## config.mk

```make
export PLATFORM = asap7
export DESIGN_NAME = dut_sf_fifo
export DESIGN_NICKNAME = d
export VERILOG_FILES = /design/src/rtl/dut_sf_fifo.sv
export SDC_FILE = /design/constraint.sdc
export NUM_CORES = 1
export LEC_CHECK = 0
export BUFFER_PORTS_ARGS = -buffer_cell BUFx2_ASAP7_75t_R
export CAP_MARGIN = 30
export CORE_UTILIZATION = 51
export CORNER = BC
export DETAILED_ROUTE_END_ITERATION = 8
export PLACE_DENSITY = 0.69
export SLEW_MARGIN = 20
export SYNTH_ARGS = -nofsm -noshare
export SYNTH_HDL_FRONTEND = slang
export SYNTH_SLANG_ARGS = --single-unit
```

## constraint.sdc

```tcl
# times in ps, capacitances in fF
create_clock -name clk -period 647 [get_ports clk]
set_input_delay 64.7 -clock clk [delete_from_list [all_inputs] [get_ports clk]]
set_output_delay 64.7 -clock clk [all_outputs]
set_load 3 [all_outputs]
```

## src/rtl/dut_sf_fifo.sv

```systemverilog
// Store-and-forward frame FIFO: buffers complete rx frames, replays them with an inter-frame gap.
// Optional saturating frame statistics are enabled with the DUT_STATS_EN macro.
module dut_sf_fifo #(
  parameter int unsigned DW    = 8,
  parameter int unsigned DEPTH = 16,
  parameter int unsigned IFG   = 2,
  parameter int unsigned CW    = 16
) (
  input  logic          clk,
  input  logic          rst,
  input  logic [DW-1:0] rxd,
  input  logic          rx_dv,
  output logic [DW-1:0] txd,
  output logic          tx_en,
  output logic          drop_pulse
`ifdef DUT_STATS_EN
  ,
  output logic [CW-1:0] rx_frames,
  output logic [CW-1:0] tx_frames,
  output logic [CW-1:0] drop_frames
`endif
);

  localparam int unsigned AW = $clog2(DEPTH);
  localparam int unsigned PW = AW + 1;
  localparam int unsigned EW = DW + 1;

  if (DW < 1 || DEPTH < 4 || (DEPTH & (DEPTH - 1)) != 0 || IFG > 15 || CW < 1) begin : g_param_check
    $error("dut_sf_fifo: illegal parameter set");
  end

  typedef enum logic [1:0] {S_IDLE, S_SEND, S_GAP} state_t;

  logic [EW-1:0] mem [DEPTH];
  logic [PW-1:0] rd_ptr;
  logic [PW-1:0] wr_ptr_c;
  logic [PW-1:0] wr_ptr_s;
  logic [PW-1:0] frames_avail;
  logic [DW-1:0] hold_data;
  logic          hold_vld;
  logic          drop;
  logic          skip;
  state_t        state;
  logic [3:0]    gap_cnt;

  logic [PW-1:0] fill_c;
  logic          full_c;
  logic          frame_end_c;
  logic          blocked_c;
  logic          wr_en_c;
  logic          commit_c;
  logic          abort_c;
  logic [EW-1:0] rd_word_c;
  logic          rd_last_c;

  // Write-side decisions for the word sitting in the hold register.
  always_comb begin
    fill_c      = wr_ptr_s - rd_ptr;
    full_c      = (fill_c == PW'(DEPTH));
    frame_end_c = hold_vld & ~rx_dv;
    blocked_c   = hold_vld & (drop | full_c);
    wr_en_c     = hold_vld & ~blocked_c;
    commit_c    = frame_end_c & ~blocked_c;
    abort_c     = frame_end_c & blocked_c;
    rd_word_c   = mem[rd_ptr[AW-1:0]];
    rd_last_c   = (state == S_SEND) & rd_word_c[DW];
  end

  // Entry format {last, data}; last is known once rx_dv is seen low behind the held word.
  always_ff @(posedge clk) begin
    if (wr_en_c) begin
      mem[wr_ptr_s[AW-1:0]] <= {~rx_dv, hold_data};
    end
  end

  // Receive side: hold register, speculative writes, commit or rollback at frame end.
  always_ff @(posedge clk) begin
    if (rst) begin
      hold_data  <= '0;
      hold_vld   <= 1'b0;
      drop       <= 1'b0;
      skip       <= 1'b1;
      wr_ptr_s   <= '0;
      wr_ptr_c   <= '0;
      drop_pulse <= 1'b0;
    end else begin
      drop_pulse <= 1'b0;
      // A frame already running when reset releases is ignored until rx_dv drops.
      if (skip) begin
        skip <= rx_dv;
      end
      hold_vld <= rx_dv & ~skip;
      if (rx_dv) begin
        hold_data <= rxd;
      end
      if (wr_en_c) begin
        wr_ptr_s <= wr_ptr_s + PW'(1);
      end
      if (blocked_c && rx_dv) begin
        drop <= 1'b1;
      end
      if (commit_c) begin
        wr_ptr_c <= wr_ptr_s + PW'(1);
      end
      if (abort_c) begin
        wr_ptr_s   <= wr_ptr_c;
        drop       <= 1'b0;
        drop_pulse <= 1'b1;
      end
    end
  end

  // Transmit FSM: replays one committed frame contiguously, then idles for the gap.
  always_ff @(posedge clk) begin
    if (rst) begin
      state        <= S_IDLE;
      rd_ptr       <= '0;
      frames_avail <= '0;
      gap_cnt      <= '0;
      txd          <= '0;
      tx_en        <= 1'b0;
    end else begin
      case ({commit_c, rd_last_c})
        2'b10:   frames_avail <= frames_avail + PW'(1);
        2'b01:   frames_avail <= frames_avail - PW'(1);
        default: ;
      endcase
      case (state)
        S_IDLE: begin
          tx_en <= 1'b0;
          if (frames_avail != '0) begin
            state <= S_SEND;
          end
        end
        S_SEND: begin
          txd    <= rd_word_c[DW-1:0];
          tx_en  <= 1'b1;
          rd_ptr <= rd_ptr + PW'(1);
          if (rd_word_c[DW]) begin
            if (IFG > 0) begin
              state   <= S_GAP;
              gap_cnt <= 4'(IFG - 1);
            end else begin
              state <= S_IDLE;
            end
          end
        end
        S_GAP: begin
          tx_en <= 1'b0;
          if (gap_cnt == 4'd0) begin
            state <= S_IDLE;
          end else begin
            gap_cnt <= gap_cnt - 4'd1;
          end
        end
        default: begin
          state <= S_IDLE;
          tx_en <= 1'b0;
        end
      endcase
    end
  end

`ifdef DUT_STATS_EN
  // Saturating frame counters.
  always_ff @(posedge clk) begin
    if (rst) begin
      rx_frames   <= '0;
      tx_frames   <= '0;
      drop_frames <= '0;
    end else begin
      if (commit_c && rx_frames != '1) begin
        rx_frames <= rx_frames + CW'(1);
      end
      if (rd_last_c && tx_frames != '1) begin
        tx_frames <= tx_frames + CW'(1);
      end
      if (abort_c && drop_frames != '1) begin
        drop_frames <= drop_frames + CW'(1);
      end
    end
  end
`endif

endmodule

```

## asap7_excerpts/config.mk

```make
# From asap7/config.mk (excerpt)
# A value set with ?= is a default, which the design's own settings replace.
export DONT_USE_CELLS          = *x1p*_ASAP7* *xp*_ASAP7*
export DONT_USE_CELLS          += SDF* ICG*
export IO_PLACER_H             ?= M4
export IO_PLACER_V             ?= M5
export PLACE_DENSITY ?= 0.60
export MIN_ROUTING_LAYER       ?= M2
export MIN_CLK_ROUTING_LAYER   ?= M4
export MAX_ROUTING_LAYER       ?= M7
```

## asap7_excerpts/tech.lef

```lef
# From asap7/lef/asap7_tech_1x_201209.lef (excerpt)
LAYER M2
  TYPE ROUTING ;
  DIRECTION HORIZONTAL ;
  WIDTH 0.018 ;
  PITCH 0.045 0.036 ;
END M2
LAYER M3
  TYPE ROUTING ;
  DIRECTION VERTICAL ;
  PITCH 0.036 ;
  WIDTH 0.018 ;
END M3
LAYER M4
  TYPE ROUTING ;
  DIRECTION HORIZONTAL ;
  PITCH 0.048 ;
  WIDTH 0.024 ;
END M4
LAYER M5
  TYPE ROUTING ;
  DIRECTION VERTICAL ;
  PITCH 0.048 ;
  WIDTH 0.024 ;
END M5
LAYER M6
  TYPE ROUTING ;
  DIRECTION HORIZONTAL ;
  PITCH 0.064 ;
  WIDTH 0.032 ;
END M6
LAYER M7
  TYPE ROUTING ;
  DIRECTION VERTICAL ;
  PITCH 0.064 ;
  WIDTH 0.032 ;
  TYPE ROUTING ;
  DIRECTION VERTICAL ;
END M7
# From asap7/lef/asap7sc7p5t_28_R_1x_220121a.lef (excerpt)
SITE asap7sc7p5t
  CLASS CORE ;
  SIZE 0.054 BY 0.270 ;
END asap7sc7p5t
```

## asap7_excerpts/setRC.tcl

```tcl
# From asap7/setRC.tcl (excerpt)
# kohm/um and fF/um, for estimates until the routed wires are extracted.
set_layer_rc -layer M2 -resistance 4.62311E-02 -capacitance 1.84542E-01
set_layer_rc -layer M3 -resistance 3.63251E-02 -capacitance 1.53955E-01
set_layer_rc -layer M4 -resistance 2.03083E-02 -capacitance 1.89434E-01
set_layer_rc -layer M5 -resistance 1.93005E-02 -capacitance 1.71593E-01
set_layer_rc -layer M6 -resistance 1.18619E-02 -capacitance 1.76146E-01
set_layer_rc -layer M7 -resistance 1.25311E-02 -capacitance 1.47030E-01
set_wire_rc -signal -resistance 3.23151E-02 -capacitance 1.73323E-01
set_wire_rc -clock -resistance 5.13971E-02 -capacitance 1.44549E-01
```

## asap7_excerpts/cells.lib

```liberty
/* An excerpt, not the whole library; the values are those that the flow read. Cells: for some kinds
   of gate, the type with the most total area after synthesis of the first run. Some cells of the
   worst setup path after layout of the first run are included. Delay tables are given for some arcs
   of that path, cut to the rows and columns near its slews and loads. Of an arc's conditions, only
   those that set its delay on the path are kept. Units and nominal conditions, the same in each
   file, are given once. Everything else is left out. */
/* asap7/lib/NLDM/asap7sc7p5t_AO_RVT_FF_nldm_211120.lib.gz */
library (asap7sc7p5t_AO_RVT_FF_nldm_211120) {
  delay_model : table_lookup;
  capacitive_load_unit (1,ff);
  leakage_power_unit : "1pW";
  time_unit : "1ps";
  voltage_unit : "1V";
  nom_temperature : 0;
  nom_voltage : 0.77;
  operating_conditions (PVT_0P77V_0C) {
    process : 1;
    temperature : 0;
    voltage : 0.77;
  }
  cell (AOI21x1_ASAP7_75t_R) {
    area : 0.11664;
    leakage_power () {
      value : 80.7926;
    }
    pin (Y) {
      direction : output;
      function : "(!A1 * !B) + (!A2 * !B)";
    }
    pin (A1) {
      direction : input;
      capacitance : 1.23979;
      rise_capacitance : 1.22328;
      fall_capacitance : 1.23979;
    }
    pin (A2) {
      direction : input;
      capacitance : 1.08977;
      rise_capacitance : 1.08884;
      fall_capacitance : 1.08977;
    }
    pin (B) {
      direction : input;
      capacitance : 1.24162;
      rise_capacitance : 1.24162;
      fall_capacitance : 1.23913;
    }
  }
}
/* asap7/lib/NLDM/asap7sc7p5t_INVBUF_RVT_FF_nldm_220122.lib.gz */
library (asap7sc7p5t_INVBUF_RVT_FF_nldm_211120) {
  lu_table_template (delay_template_7x7_x1) {
    variable_1 : input_net_transition;
    variable_2 : total_output_net_capacitance;
  }
  cell (INVx1_ASAP7_75t_R) {
    area : 0.04374;
    pin (Y) {
      direction : output;
      function : "!A";
      timing () {
        related_pin : "A";
        timing_sense : negative_unate;
        timing_type : combinational;
        cell_fall (delay_template_7x7_x1) {
          index_1 ("160, 320");
          index_2 ("0.72, 1.44, 2.88");
          values ( \
            "14.0438, 20.6049, 30.6629", \
            "15.9662, 24.7547, 38.2493" \
          );
        }
      }
    }
    pin (A) {
      direction : input;
      capacitance : 0.683716;
      rise_capacitance : 0.683678;
      fall_capacitance : 0.683716;
    }
  }
}
/* asap7/lib/NLDM/asap7sc7p5t_OA_RVT_FF_nldm_211120.lib.gz */
library (asap7sc7p5t_OA_RVT_FF_nldm_211120) {
  lu_table_template (delay_template_7x7_x1) {
    variable_1 : input_net_transition;
    variable_2 : total_output_net_capacitance;
  }
  cell (OA33x2_ASAP7_75t_R) {
    area : 0.1458;
    pin (Y) {
      direction : output;
      function : "(A1 * B1) + (A1 * B2) + (A1 * B3) + (A2 * B1) + (A2 * B2) + (A2 * B3) + (A3 * B1) + (A3 * B2) + (A3 * B3)";
      timing () {
        related_pin : "A2";
        timing_sense : positive_unate;
        timing_type : combinational;
        when : "(!A1 * !A3 * B1 * B2 * !B3)";
        cell_fall (delay_template_7x7_x1) {
          index_1 ("10, 20");
          index_2 ("2.88, 5.76, 11.52");
          values ( \
            "32.9817, 38.0249, 46.3101", \
            "35.2436, 40.2773, 48.5627" \
          );
        }
      }
    }
    pin (A1) {
      direction : input;
      capacitance : 0.578531;
      rise_capacitance : 0.577624;
      fall_capacitance : 0.578531;
    }
    pin (A2) {
      direction : input;
      capacitance : 0.549407;
      rise_capacitance : 0.548142;
      fall_capacitance : 0.549407;
    }
    pin (A3) {
      direction : input;
      capacitance : 0.613542;
      rise_capacitance : 0.613542;
      fall_capacitance : 0.606359;
    }
    pin (B1) {
      direction : input;
      capacitance : 0.612837;
      rise_capacitance : 0.605274;
      fall_capacitance : 0.612837;
    }
    pin (B2) {
      direction : input;
      capacitance : 0.593412;
      rise_capacitance : 0.585787;
      fall_capacitance : 0.593412;
    }
    pin (B3) {
      direction : input;
      capacitance : 0.648884;
      rise_capacitance : 0.648884;
      fall_capacitance : 0.648572;
    }
  }
}
/* asap7/lib/NLDM/asap7sc7p5t_SIMPLE_RVT_FF_nldm_211120.lib.gz */
library (asap7sc7p5t_SIMPLE_RVT_FF_nldm_250407) {
  lu_table_template (delay_template_7x7) {
    variable_1 : input_net_transition;
    variable_2 : total_output_net_capacitance;
  }
  cell (AND3x1_ASAP7_75t_R) {
    area : 0.08748;
    cell_leakage_power : 64.4823;
    leakage_power () {
      value : 64.4823;
    }
    pin (Y) {
      direction : output;
      function : "(A * B * C)";
    }
    pin (A) {
      direction : input;
      capacitance : 0.653322;
      rise_capacitance : 0.652422;
      fall_capacitance : 0.653322;
    }
    pin (B) {
      direction : input;
      capacitance : 0.612447;
      rise_capacitance : 0.612447;
      fall_capacitance : 0.601276;
    }
    pin (C) {
      direction : input;
      capacitance : 0.645417;
      rise_capacitance : 0.645417;
      fall_capacitance : 0.633478;
    }
  }
  cell (NOR2x1_ASAP7_75t_R) {
    area : 0.08748;
    pin (Y) {
      direction : output;
      function : "(!A * !B)";
      timing () {
        related_pin : "B";
        timing_sense : negative_unate;
        timing_type : combinational;
        cell_rise (delay_template_7x7) {
          index_1 ("20, 40, 80");
          index_2 ("2.88, 5.76");
          values ( \
            "16.3684, 23.8618", \
            "20.9371, 30.0901", \
            "27.0275, 39.0425" \
          );
        }
      }
    }
    pin (A) {
      direction : input;
      capacitance : 1.08944;
      rise_capacitance : 1.05275;
      fall_capacitance : 1.08944;
    }
    pin (B) {
      direction : input;
      capacitance : 1.10419;
      rise_capacitance : 1.10419;
      fall_capacitance : 1.10223;
    }
  }
}
/* asap7/lib/NLDM/asap7sc7p5t_SEQ_RVT_FF_nldm_220123.lib */
library (asap7sc7p5t_SEQ_RVT_FF_nldm_220123) {
  lu_table_template (delay_template_7x7) {
    variable_1 : input_net_transition;
    variable_2 : total_output_net_capacitance;
  }
  cell (DFFHQNx1_ASAP7_75t_R) {
    area : 0.2916;
    leakage_power () {
      value : 150.698;
    }
    pin (QN) {
      direction : output;
      function : "IQN";
      timing () {
        related_pin : "CLK";
        timing_sense : non_unate;
        timing_type : rising_edge;
        cell_rise (delay_template_7x7) {
          index_1 ("5, 10, 20");
          index_2 ("23.04, 46.08");
          values ( \
            "98.0141, 158.312", \
            "99.5755, 159.863", \
            "102.15, 162.447" \
          );
        }
      }
    }
    pin (CLK) {
      direction : input;
      capacitance : 0.52201;
      rise_capacitance : 0.517449;
      fall_capacitance : 0.52201;
    }
    pin (D) {
      direction : input;
      capacitance : 0.62135;
      rise_capacitance : 0.62135;
      fall_capacitance : 0.619256;
    }
    ff (IQN,IQNN) {
      clocked_on : "CLK";
      next_state : "!D";
    }
  }
}
```

## Cells and area after synthesis of the first run, for the excerpt's cell types

Instances and area:

| library cell | number | area (µm²) |
|---|---|---|
| DFFHQNx1 | 195 | 56.862 |
| AOI21x1 | 130 | 15.163 |
| AND3x1 | 156 | 13.647 |
| INVx1 | 97 | 4.243 |
| NOR2x1 | 18 | 1.575 |
| OA33x2 | 1 | 0.146 |
| types not in the excerpt (30) | 468 | 46.335 |
| all cells | 1,065 | 137.971 |

## Slew, load and delay along the final worst setup path of the first run

Loads are pin plus wire capacitance. Wire resistance can move a delay away from a plain table lookup.

| start of the path | value |
|---|---|
| kind | register -> register |
| clock arrival at the launching flip-flop | 62.7 ps |

Arc by arc:

| library cell | pins | edge in and out | wire delay to the input (ps) | slew at the input (ps) | output load (fF) | cell delay (ps) | arrival at the output (ps) |
|---|---|---|---|---|---|---|---|
| DFFHQNx1 | CLK -> QN | rise -> rise | 0.0 | 14.6 | 27.95 | 107.3 | 170.0 |
| INVx1 | A -> Y | rise -> fall | 11.0 | 185.9 | 0.71 | 14.2 | 195.3 |
| BUFx3 | A -> Y | fall -> fall | 0.0 | 26.5 | 27.30 | 35.3 | 230.6 |
| AO21x1 | A2 -> Y | fall -> fall | 2.9 | 54.7 | 0.51 | 22.5 | 256.0 |
| AO22x1 | A2 -> Y | fall -> fall | 0.0 | 7.3 | 1.50 | 20.6 | 276.6 |
| OA33x2 | A2 -> Y | fall -> fall | 0.1 | 12.1 | 7.94 | 41.0 | 317.7 |
| NOR2x1 | B -> Y | fall -> rise | 1.3 | 30.6 | 4.05 | 22.1 | 341.0 |
| FAx1 | CI -> CON | rise -> fall | 0.2 | 34.9 | 1.48 | 22.4 | 363.6 |
| INVx1 | A -> Y | fall -> rise | 0.1 | 28.8 | 2.54 | 17.1 | 380.8 |
| FAx1 | CI -> CON | rise -> fall | 0.2 | 22.1 | 0.87 | 16.4 | 397.4 |
| INVx1 | A -> Y | fall -> rise | 0.1 | 24.1 | 2.36 | 15.3 | 412.8 |
| OR3x1 | A -> Y | rise -> rise | 0.2 | 20.0 | 2.08 | 17.1 | 430.1 |
| AND4x1 | D -> Y | rise -> rise | 0.2 | 15.7 | 0.77 | 22.9 | 453.2 |
| AO21x1 | B -> Y | rise -> rise | 0.1 | 10.8 | 0.70 | 11.9 | 465.2 |

| end of the path | value |
|---|---|
| data arrival time | 465.2 ps |
| data required time | 704.2 ps |
| setup slack | 238.9 ps |

==> impl_metrics.json, run 1 <==
{
  "status": "complete, no violations",
  "die_y_um": 18.45,
  "fp.dieArea_um2": 340.3,
  "hold_buffers": 0,
  "cts_buffer_depth": 2,
  "holdPathEnd": "hold_data[5]",
  "p_seq_share_pct": 44.5,
  "synth_seq_cells": 195,
  "min_path_cells": 2,
  "synthArstFlopShare_pct": 0,
  "setup_viol": 0,
  "p_switching_uw": 381.4,
  "required_ps": 704,
  "vias": 8907,
  "wl_um": 2643,
  "setup.worst_path.class": "reg -> reg",
  "yosysTopAreaCell": "DFFHQNx1",
  "synth_area_leaders": "DFFHQNx1 41%, AOI21x1 11%, AND3x1 9.9%",
  "cts_buffers": 17,
  "diodes": 0,
  "grt_usage_pct": 9.405,
  "path_max_fanout": 41,
  "worst_slew_pin_slew_ps": 189.9,
  "start_util_pct": 51.88,
  "final_cell_area_um2": 143.1,
  "finalSetupTns_ps": 0,
  "power.density_mw_per_mm2": 8932,
  "drt-initial-drc-count": 284,
  "fin_ws_ps": 238.9,
  "cts_tree": "built",
  "dr.pass1.iters": 4,
  "synth_top_area_share_pct": 41.21,
  "power_mw": 1.278,
  "r2r_cells": 13,
  "synth_most_common_cell": "DFFHQNx1",
  "fin_crit_ps": 408.1,
  "maxCapViolCount": 0,
  "slew_violations": 0,
  "leakagePower_nw": 96.71,
  "synth_ff_type": "DFFHQNx1",
  "ios": 21,
  "port_buffers": 20,
  "drc": 0,
  "clock_sinks": 195,
  "grt_first_pass_wirelength_um": 4132,
  "arrival_ps": 465,
  "rows": 60,
  "hold_viol_final": 0,
  "cts_max_level": 4,
  "relSlewSlack_pct": 40.65,
  "mappedNetlistArea_um2": 138.0,
  "via_per_inst": 7.745,
  "gp_congestion": 0.5412,
  "core_um2": 265.9,
  "clock_skew_ps": 6.620,
  "wl_per_cell_um": 2.298,
  "yosys-top-cells-count": "195 x DFFHQNx1, 156 x AND3x1, 130 x AOI21x1, 106 x NAND2x1, 97 x INVx1",
  "hold_start": "rxd[5]",
  "syn_nets": 1078,
  "p_int_uw": 896.5,
  "drive_above_1_share_pct": 21.94,
  "die_w_um": 18.45,
  "end_kind": "register",
  "irDropWorstVdd_v": 0.004173,
  "synth.distinct_cells": 36,
  "holdCritPathClass": "in -> reg",
  "grt_max_degree": 47,
  "yosysSeqAreaShare_pct": 41.21,
  "combPwrFrac_pct": 23.6,
  "p_clk_share_pct": 31.9,
  "place_worst_setup_slack_ps": 238.0,
  "synthCells": 1065,
  "path_clk_slew_ps": 22,
  "p_sw_share_pct": 29.84,
  "syn_avg_cell_area_um2": 0.1296,
  "ant_nets": 0,
  "area_growth_pct": 3.709,
  "fmax_ghz": 2.451,
  "ys_warn_count": 1,
  "fin_nets": 1030,
  "rsz0062_at_grt": "false",
  "dp_hpwl_um": 1693,
  "grt.overflow.total": 0,
  "cts_setup_buffers": 0,
  "start_kind": "register",
  "grt_pass1_vias": 7787,
  "ff2ff_setup_slack_ps": 239,
  "period_share_pct": 63.07,
  "insertion_delay_ps": 67,
  "rr_endpoint": "frames_avail[3]",
  "root_buffer": "BUFx4",
  "cts_resized": 0,
  "post_dp_cell_area_um2": 136.1
}
[worst max-delay path by stage]
| stage | from | end | slack [ps] | depth (start not counted) |
|---|---|---|---|---|
| 2_1_floorplan | register | frames_avail[3] | 345 | 14 |
| 3_3_place_gp | register | frames_avail[3] | 241 | 13 |
| 3_5_place_dp | register | frames_avail[3] | 238 | 13 |
| 4_1_cts | register | frames_avail[3] | 242 | 13 |
| 5_1_grt | register | frames_avail[3] | 223 | 13 |
| 6_report | register | frames_avail[3] | 239 | 13 |
[placed cells by master (no fill, tap or decap), drive strengths merged]
cell / netlist / final
OA21: 18 / 18
AND2: 30 / 30
NAND2: 118 / 118
AO21: 26 / 26
XNOR2: 7 / 7
BUF: 93 / 45
XOR2: 7 / 7
AO32: 3 / 3
OA211: 81 / 81
AND4: 4 / 4
DFFHQN: 195 / 195
AO22: 4 / 4
OA33: 1 / 1
NOR2: 19 / 19
AOI21: 130 / 130
OAI21: 2 / 2
INV: 98 / 105
FA: 2 / 2
OR5: 2 / 2
OR2: 8 / 8
CKINVDC: 0 / 6
AND3: 158 / 158
NAND3: 2 / 2
OR3: 52 / 52
OR4: 3 / 3
AOI211: 2 / 2
[cell families (layout without fill, tap and decap cells)]
family                     after synthesis  after routing  synth area share (%)
and+or+nand+nor                        396            396                 25.99
AOI/OAI and AO/OA                      267            267                 21.99
DFF                                    195            195                 41.21
buffers and inverters                  191            156                 8.866
xor gates and xnor gates                14             14                 1.649
adders and majority gates                2              2                0.2959
[area by class of cell]
type / count / area, µm²
clock buffers: 19 / 4.243
flip-flops and latches: 195 / 56.89
well taps: 120 / 3.499
fillers: 1346 / 122.9
inverters: 98 / 4.301
clock inverters: 13 / 2.770
repair buffers: 26 / 2.508
multi-input cells: 679 / 68.88
[metal layers]
layer  track usage (%)  up-vias  routed length (µm)
M7                   0        -                   0
M6                   0        0                   0
M5               1.649        0                  30
M4               1.563       24                 182
M3               18.38      395                1283
M2               24.35     4981                1147
M1                   -     3507                   -
[critical path: stages (launching register included)]
cell and delay (ps):
DFFHQNx1 107, INVx1 14, BUFx3 35, AO21x1 22, AO22x1 21, OA33x2 41, NOR2x1 22, FAx1 22
INVx1 17, FAx1 16, INVx1 15, OR3x1 17, AND4x1 23, AO21x1 12
[per-stage QoR]
stage / cells / hold WS (ps) / util, %
2_1_floorplan: 1065 / 33.56 / -
3_3_place_gp: 1115 / 34.26 / 50.87
3_5_place_dp: 1118 / 34.72 / 51.17
4_1_cts: 1150 / 15.95 / 53.80
5_1_grt: 1150 / 13.09 / 53.80
6_report: 1150 / 15.46 / 53.80
[flip-flops by register name, indices dropped and copies added (netlist names), 2 cells and up, named ones only]
register and cells:
mem 144, hold_data 8, txd 8, frames_avail 5
rd_ptr 5, wr_ptr_c 5, wr_ptr_s 5, gap_cnt 4
state 2
[power by group through the flow]
stage	Clock, mW	Combinational, mW	Sequential [mW]
after floorplan	0	0.294	0.559
after global placement	0	0.291	0.590
after detailed placement	0	0.301	0.586
after CTS	0.408	0.301	0.569
after global routing	0.422	0.314	0.572
final	0.407	0.302	0.569
Note: power is estimated with default switching activity, not from simulation.
==> run 2: changes to the inputs <==
==> constraint.sdc (replaced) <==
# times in ps, capacitances in fF
create_clock -name clk -period 380 [get_ports clk]
set_input_delay 38 -clock clk [delete_from_list [all_inputs] [get_ports clk]]
set_output_delay 38 -clock clk [all_outputs]
set_load 3 [all_outputs]
==> run 2 against run 1 <==
  * Critical endpoint unchanged
  * First-iteration DRC count fell by 6.7%
  * Highest routed layer unchanged
  * Hold slack got worse by 12 ps
  * Design area rose by 1.7%
  * Final cell count rose by 2.6%
  * Critical path depth fell by 1
  * Fmax rose by 13%
  * Wire length rose by 2.7%
  * Non-clock buffer count rose by 30
  * Critical path type unchanged
  * Global-route usage rose by 0.30 points
==> impl_metrics.json, run 2 (synthesis gave the netlist of run 1 again) <==
{
  "status": "complete, no violations",
  "wl_per_cell_um": 2.301,
  "hold_viol_final": 0,
  "gp_congestion": 0.5527,
  "holdCritPathClass": "in -> reg",
  "clock_skew_ps": 6.424,
  "grt_pass1_vias": 8022,
  "ios": 21,
  "dr.pass1.iters": 5,
  "maxCapViolCount": 0,
  "final_cell_area_um2": 145.6,
  "cp-endpoint": "frames_avail[3]",
  "grt_usage_pct": 9.706,
  "critPathMostFrequentCell": "INVx1",
  "clock_sinks": 195,
  "ant_nets": 0,
  "wl_um": 2715,
  "drt-initial-drc-count": 265,
  "relSlewSlack_pct": 45.18,
  "r2r_cells": 12,
  "rsz0062_at_grt": "false",
  "finalSetupTns_ps": 0,
  "power.density_mw_per_mm2": 14800,
  "cts_tree": "built",
  "layout_common_cells": "194 x DFFHQNx1, 156 x AND3x1, 130 x AOI21x1",
  "setup.worst_path.class": "reg -> reg",
  "path_max_fanout": 19,
  "setup_viol": 0,
  "rr_endpoint": "frames_avail[3]",
  "rows": 60,
  "fin_crit_ps": 359.5,
  "fin_nets": 1060,
  "grt.overflow.total": 0,
  "core_um2": 265.9,
  "cts_buffers": 17,
  "diodes": 0,
  "area_growth_pct": 5.516,
  "drc": 0,
  "slew_violations": 0,
  "grt_max_degree": 65,
  "post_dp_cell_area_um2": 136.6,
  "end_kind": "register",
  "start_util_pct": 51.88,
  "leakagePower_nw": 97.61,
  "grt_first_pass_wirelength_um": 4232,
  "vias": 9038,
  "cts_resized": 0,
  "root_buffer": "BUFx4",
  "finalNonFillerCells": 1180,
  "slowest_delay_ps": 62,
  "dp_hpwl_um": 1749,
  "dp.cells": 1129,
  "via_per_inst": 7.659,
  "slowest_stage": "DFFHQNx1",
  "route.m3.wl_um": 1295,
  "start_kind": "register",
  "port_buffers": 20,
  "worst_slew_pin_slew_ps": 175.4,
  "fp.dieArea_um2": 340.3,
  "path_clk_slew_ps": 16,
  "drive_above_1_share_pct": 24.15,
  "required_ps": 436,
  "largest_reg_flops": 144,
  "worstPathCellList": "INVx1, AO21x1, AO22x1, OA33x2, NOR2x1, FAx1, INVx1, FAx1, INVx1, OR3x1, AND4x1, AO21x1",
  "arrival_ps": 416,
  "irDropWorstVdd_v": 0.007688,
  "die_w_um": 18.45,
  "power_mw": 2.154,
  "ff2ff_setup_slack_ps": 20,
  "cts_buffer_depth": 2,
  "die_y_um": 18.45,
  "period_share_pct": 94.61,
  "final_common_cell": "DFFHQNx1",
  "cts_max_level": 4,
  "top_layer": "M5",
  "wl_m4_um": 204,
  "insertion_delay_ps": 67,
  "fmax_ghz": 2.781,
  "wl_m2_um": 1182
}
-- run 2: worst min-delay path by stage --
stage          cells after the start   from          end
3_5_place_dp                       1   skip         skip
3_3_place_gp                       1   skip         skip
2_1_floorplan                      1   skip         skip
4_1_cts                            3  rx_dv     hold_vld
6_report                           3    rst  wr_ptr_s[3]
5_1_grt                            3    rst  wr_ptr_s[4]
-- run 2: per-layer routing --
| layer | global-route usage [%] | up-vias |
|---|---|---|
| M5 | 1.791 | 0 |
| M6 | 0 | 0 |
| M7 | 0 | - |
| M4 | 1.779 | 26 |
| M1 | - | 3568 |
| M2 | 24.84 | 5046 |
| M3 | 19.03 | 398 |
-- run 2: cell type report --
class / instances / area (µm²)
clock buffer: 17 / 3.368
multi-input combinational: 679 / 68.88
tap: 120 / 3.499
inverter: 98 / 4.301
clock inverter: 15 / 4.257
timing repair buffer: 56 / 4.389
fill: 1350 / 120.4
sequential: 195 / 56.89
-- run 2: repair_timing --
action                                  CTS  global route
setup buffers                             0             0
endpoints found under the setup margin    0             0
hold buffers                             18             1
hold endpoints to repair                 15             1
-- run 2: critical path: cells and delay by family (launching register included) --
family	cells	cell delay, ps
simple gates	3	62
flops	1	62
buf+inv	3	83
compound gates	4	101
fa+ha+maj	2	38
-- run 2: through the flow --
stage / setup WS, ps / hold slack, ps / utilization, %
6_report: 20.47 / 3.940 / 54.74
5_1_grt: 6.934 / 0.1888 / 54.74
4_1_cts: 24.89 / 0.1391 / 54.71
3_5_place_dp: 23.95 / 34.84 / 51.35
3_3_place_gp: 28.77 / 34.38 / 51.35
2_1_floorplan: 78.13 / 33.56 / -
-- run 2: where the power goes --
group | switching (mW) | internal [mW]
combinational | 0.246 | 0.296
clock | 0.371 | 0.295
sequential | 0.0667 | 0.880
==> run 3: changes to the inputs <==
--- a/config.mk
+++ b/config.mk
@@ -5,6 +5,7 @@
 export SDC_FILE = /design/constraint.sdc
 export NUM_CORES = 1
 export LEC_CHECK = 0
+export ABC_AREA = 1
 export BUFFER_PORTS_ARGS = -buffer_cell BUFx2_ASAP7_75t_R
 export CAP_MARGIN = 30
 export CORE_UTILIZATION = 51
==> run 3 against run 2 <==
  * Highest routed layer unchanged
  * Sequential cell count is the same
  * Sequential share of layout area is 0.66 points lower
  * Final cell count is 1.2% higher
  * Sequential power is essentially flat
  * Hold slack worse by 0.23 ps
  * Power up 3.9%
  * Count of clock-buffer cells in the layout stayed put
  * Die area increased by 1.3%
==> impl_metrics.json, run 3 <==
{
  "wl_m2_um": 1205,
  "clock_sinks": 195,
  "hold_viol_final": 0,
  "synth_seq_cells": 195,
  "path_clk_slew_ps": 17,
  "slew_violations": 0,
  "slowest_stage": "NAND2x1",
  "grt_first_pass_wirelength_um": 4488,
  "insertion_delay_ps": 68,
  "synth_ff_type": "DFFHQNx1",
  "worstPathCellList": "XOR2x1, OR3x1, OAI21x1, NOR2x2, AND3x2, NAND2x1, NAND2x1, OAI21x1",
  "route.m3.wl_um": 1483,
  "nFillCells": 1367,
  "ff2ff_setup_slack_ps": 46,
  "cts_tree": "built",
  "status": "complete, no violations",
  "cts_buffers": 17,
  "fin_crit_ps": 333.8,
  "worst_slew_pin_slew_ps": 164.8,
  "rsz0062_at_grt": "false",
  "wl_m4_um": 175,
  "required_ps": 429,
  "yosysTopAreaCell": "DFFHQNx1",
  "synthArstFlopShare_pct": 0,
  "dp_hpwl_um": 1974,
  "vias": 9073,
  "synthCells": 1068,
  "holdCritPathClass": "in -> reg",
  "diodes": 0,
  "wl_um": 2905,
  "fp.dieArea_um2": 344.8,
  "layout_common_cells": "194 x DFFHQNx1, 143 x AO21x1, 140 x OAI21x1",
  "gp_congestion": 0.5668,
  "synth_area_leaders": "DFFHQNx1 41%, OAI21x1 12%, OA21x2 10%",
  "fmax_ghz": 2.996,
  "die_y_um": 18.57,
  "root_buffer": "BUFx4",
  "area_growth_pct": 5.749,
  "ios": 21,
  "yosysSeqAreaShare_pct": 40.62,
  "start_util_pct": 51.44,
  "drc": 0,
  "period_share_pct": 87.85,
  "fin_ws_ps": 46.17,
  "core_um2": 272.2,
  "ys_warn_count": 1,
  "finalSetupTns_ps": 0,
  "clock_skew_ps": 9.256,
  "place_worst_setup_slack_ps": 45.86,
  "start_kind": "register",
  "drive_above_1_share_pct": 26.31,
  "final_util_pct": 54.40,
  "grt.overflow.total": 0,
  "yosys-top-cells-count": "195 x DFFHQNx1, 143 x AO21x1, 140 x OAI21x1, 137 x OA21x2, 97 x NAND2x1",
  "syn_nets": 1081,
  "fin_nets": 1072,
  "synth.distinct_cells": 35,
  "port_buffers": 20,
  "drt-initial-drc-count": 175,
  "cts_max_level": 4,
  "irDropWorstVdd_v": 0.005623,
  "path_max_fanout": 22,
  "end_kind": "register",
  "slowest_delay_ps": 77,
  "wl_per_cell_um": 2.433,
  "synth_top_area_share_pct": 40.62,
  "arrival_ps": 383,
  "dr.pass1.iters": 4,
  "power.density_mw_per_mm2": 15110,
  "mappedNetlistArea_um2": 140.0,
  "relSlewSlack_pct": 48.49,
  "cts_buffer_depth": 2,
  "maxCapViolCount": 0,
  "cts_resized": 0,
  "rows": 61,
  "synth_most_common_cell": "DFFHQNx1",
  "setup.worst_path.class": "reg -> reg",
  "die_w_um": 18.57,
  "ant_nets": 0,
  "grt_max_degree": 47,
  "final_common_cell": "DFFHQNx1",
  "leakagePower_nw": 96.15,
  "setup_viol": 0,
  "grt_usage_pct": 10.42,
  "via_per_inst": 7.599,
  "syn_avg_cell_area_um2": 0.1311,
  "grt_pass1_vias": 8261,
  "largest_reg_flops": 144
}
## run 3: what timing repair did
item                      CTS  global route
setup buffers               0             0
hold buffers               16             0
hold endpoints to repair    8             0
## run 3: area by class of cell
cell class | instances | area [µm²] | area share, %
well taps | 122 | 3.558 | 2.403
inverters | 90 | 3.966 | 2.679
repair buffers | 57 | 4.578 | 3.092
flip-flops and latches | 195 | 56.88 | 38.42
clock inverters | 15 | 4.068 | 2.748
multi-input cells | 698 | 71.63 | 48.38
clock buffers | 17 | 3.368 | 2.275
## run 3: where the power goes
group	leakage (nW)	internal (mW)	switching, mW	total (mW)
Sequential	27.7	0.888	0.0608	0.949
Clock	5.25	0.301	0.384	0.685
Combinational	63.2	0.278	0.325	0.603
## run 3: path summary, 6_finish.rpt
| kind | from | end | cells past startpoint |
|---|---|---|---|
| setup reg to reg | wr_ptr_s[0] | mem[12][0] | 8 |
| setup / recovery | wr_ptr_s[0] | mem[12][0] | 8 |
| hold / removal | rst | gap_cnt[2] | 2 |
| hold reg to reg | skip | skip | 1 |
## run 3: metal layers
| metal | part of all wire [%] | GRT usage (%) | vias to the layer above |
|---|---|---|---|
| M3 | 51 | 21.84 | 380 |
| M4 | 6.0 | 1.784 | 38 |
| M2 | 41 | 24.95 | 5097 |
| M6 | 0 | 0 | 0 |
| M7 | 0 | 0 | - |
| M1 | - | - | 3558 |
| M5 | 1.4 | 2.011 | 0 |
## run 3: logic make-up (layout without fill, tap and decap cells)
family / count (synthesis) / count (layout) / share of synthesized area, %
flip-flops: 195 / 195 / 40.62
AND/OR/NAND/NOR: 209 / 209 / 14.10
buffers and inverters: 175 / 179 / 8.217
AO/OA/AOI/OAI: 477 / 477 / 35.61
adder cells (fa/ha/maj): 2 / 2 / 0.2916
XOR/XNOR: 10 / 10 / 1.166
## run 3: stage by stage
step | std cells | instance area (µm²) | power, mW | hold slack, ps
floorplan | 1068 | 140.0 | 1.505 | 34.00
global placement | 1146 | 139.4 | 1.573 | 34.72
detailed placement | 1146 | 139.4 | 1.576 | 35.45
CTS | 1194 | 148.0 | 2.240 | 5.702
global route | 1194 | 148.0 | 2.289 | 4.421
finish | 1194 | 148.0 | 2.237 | 3.712
## run 3: worst max-delay path: cells and delay by family (launching register included)
| kind | cells | cell delay [ps] |
|---|---|---|
| and+or+nand+nor | 5 | 189 |
| DFF | 1 | 57 |
| AOI/OAI and AO/OA | 2 | 30 |
| xor gates and xnor gates | 1 | 26 |
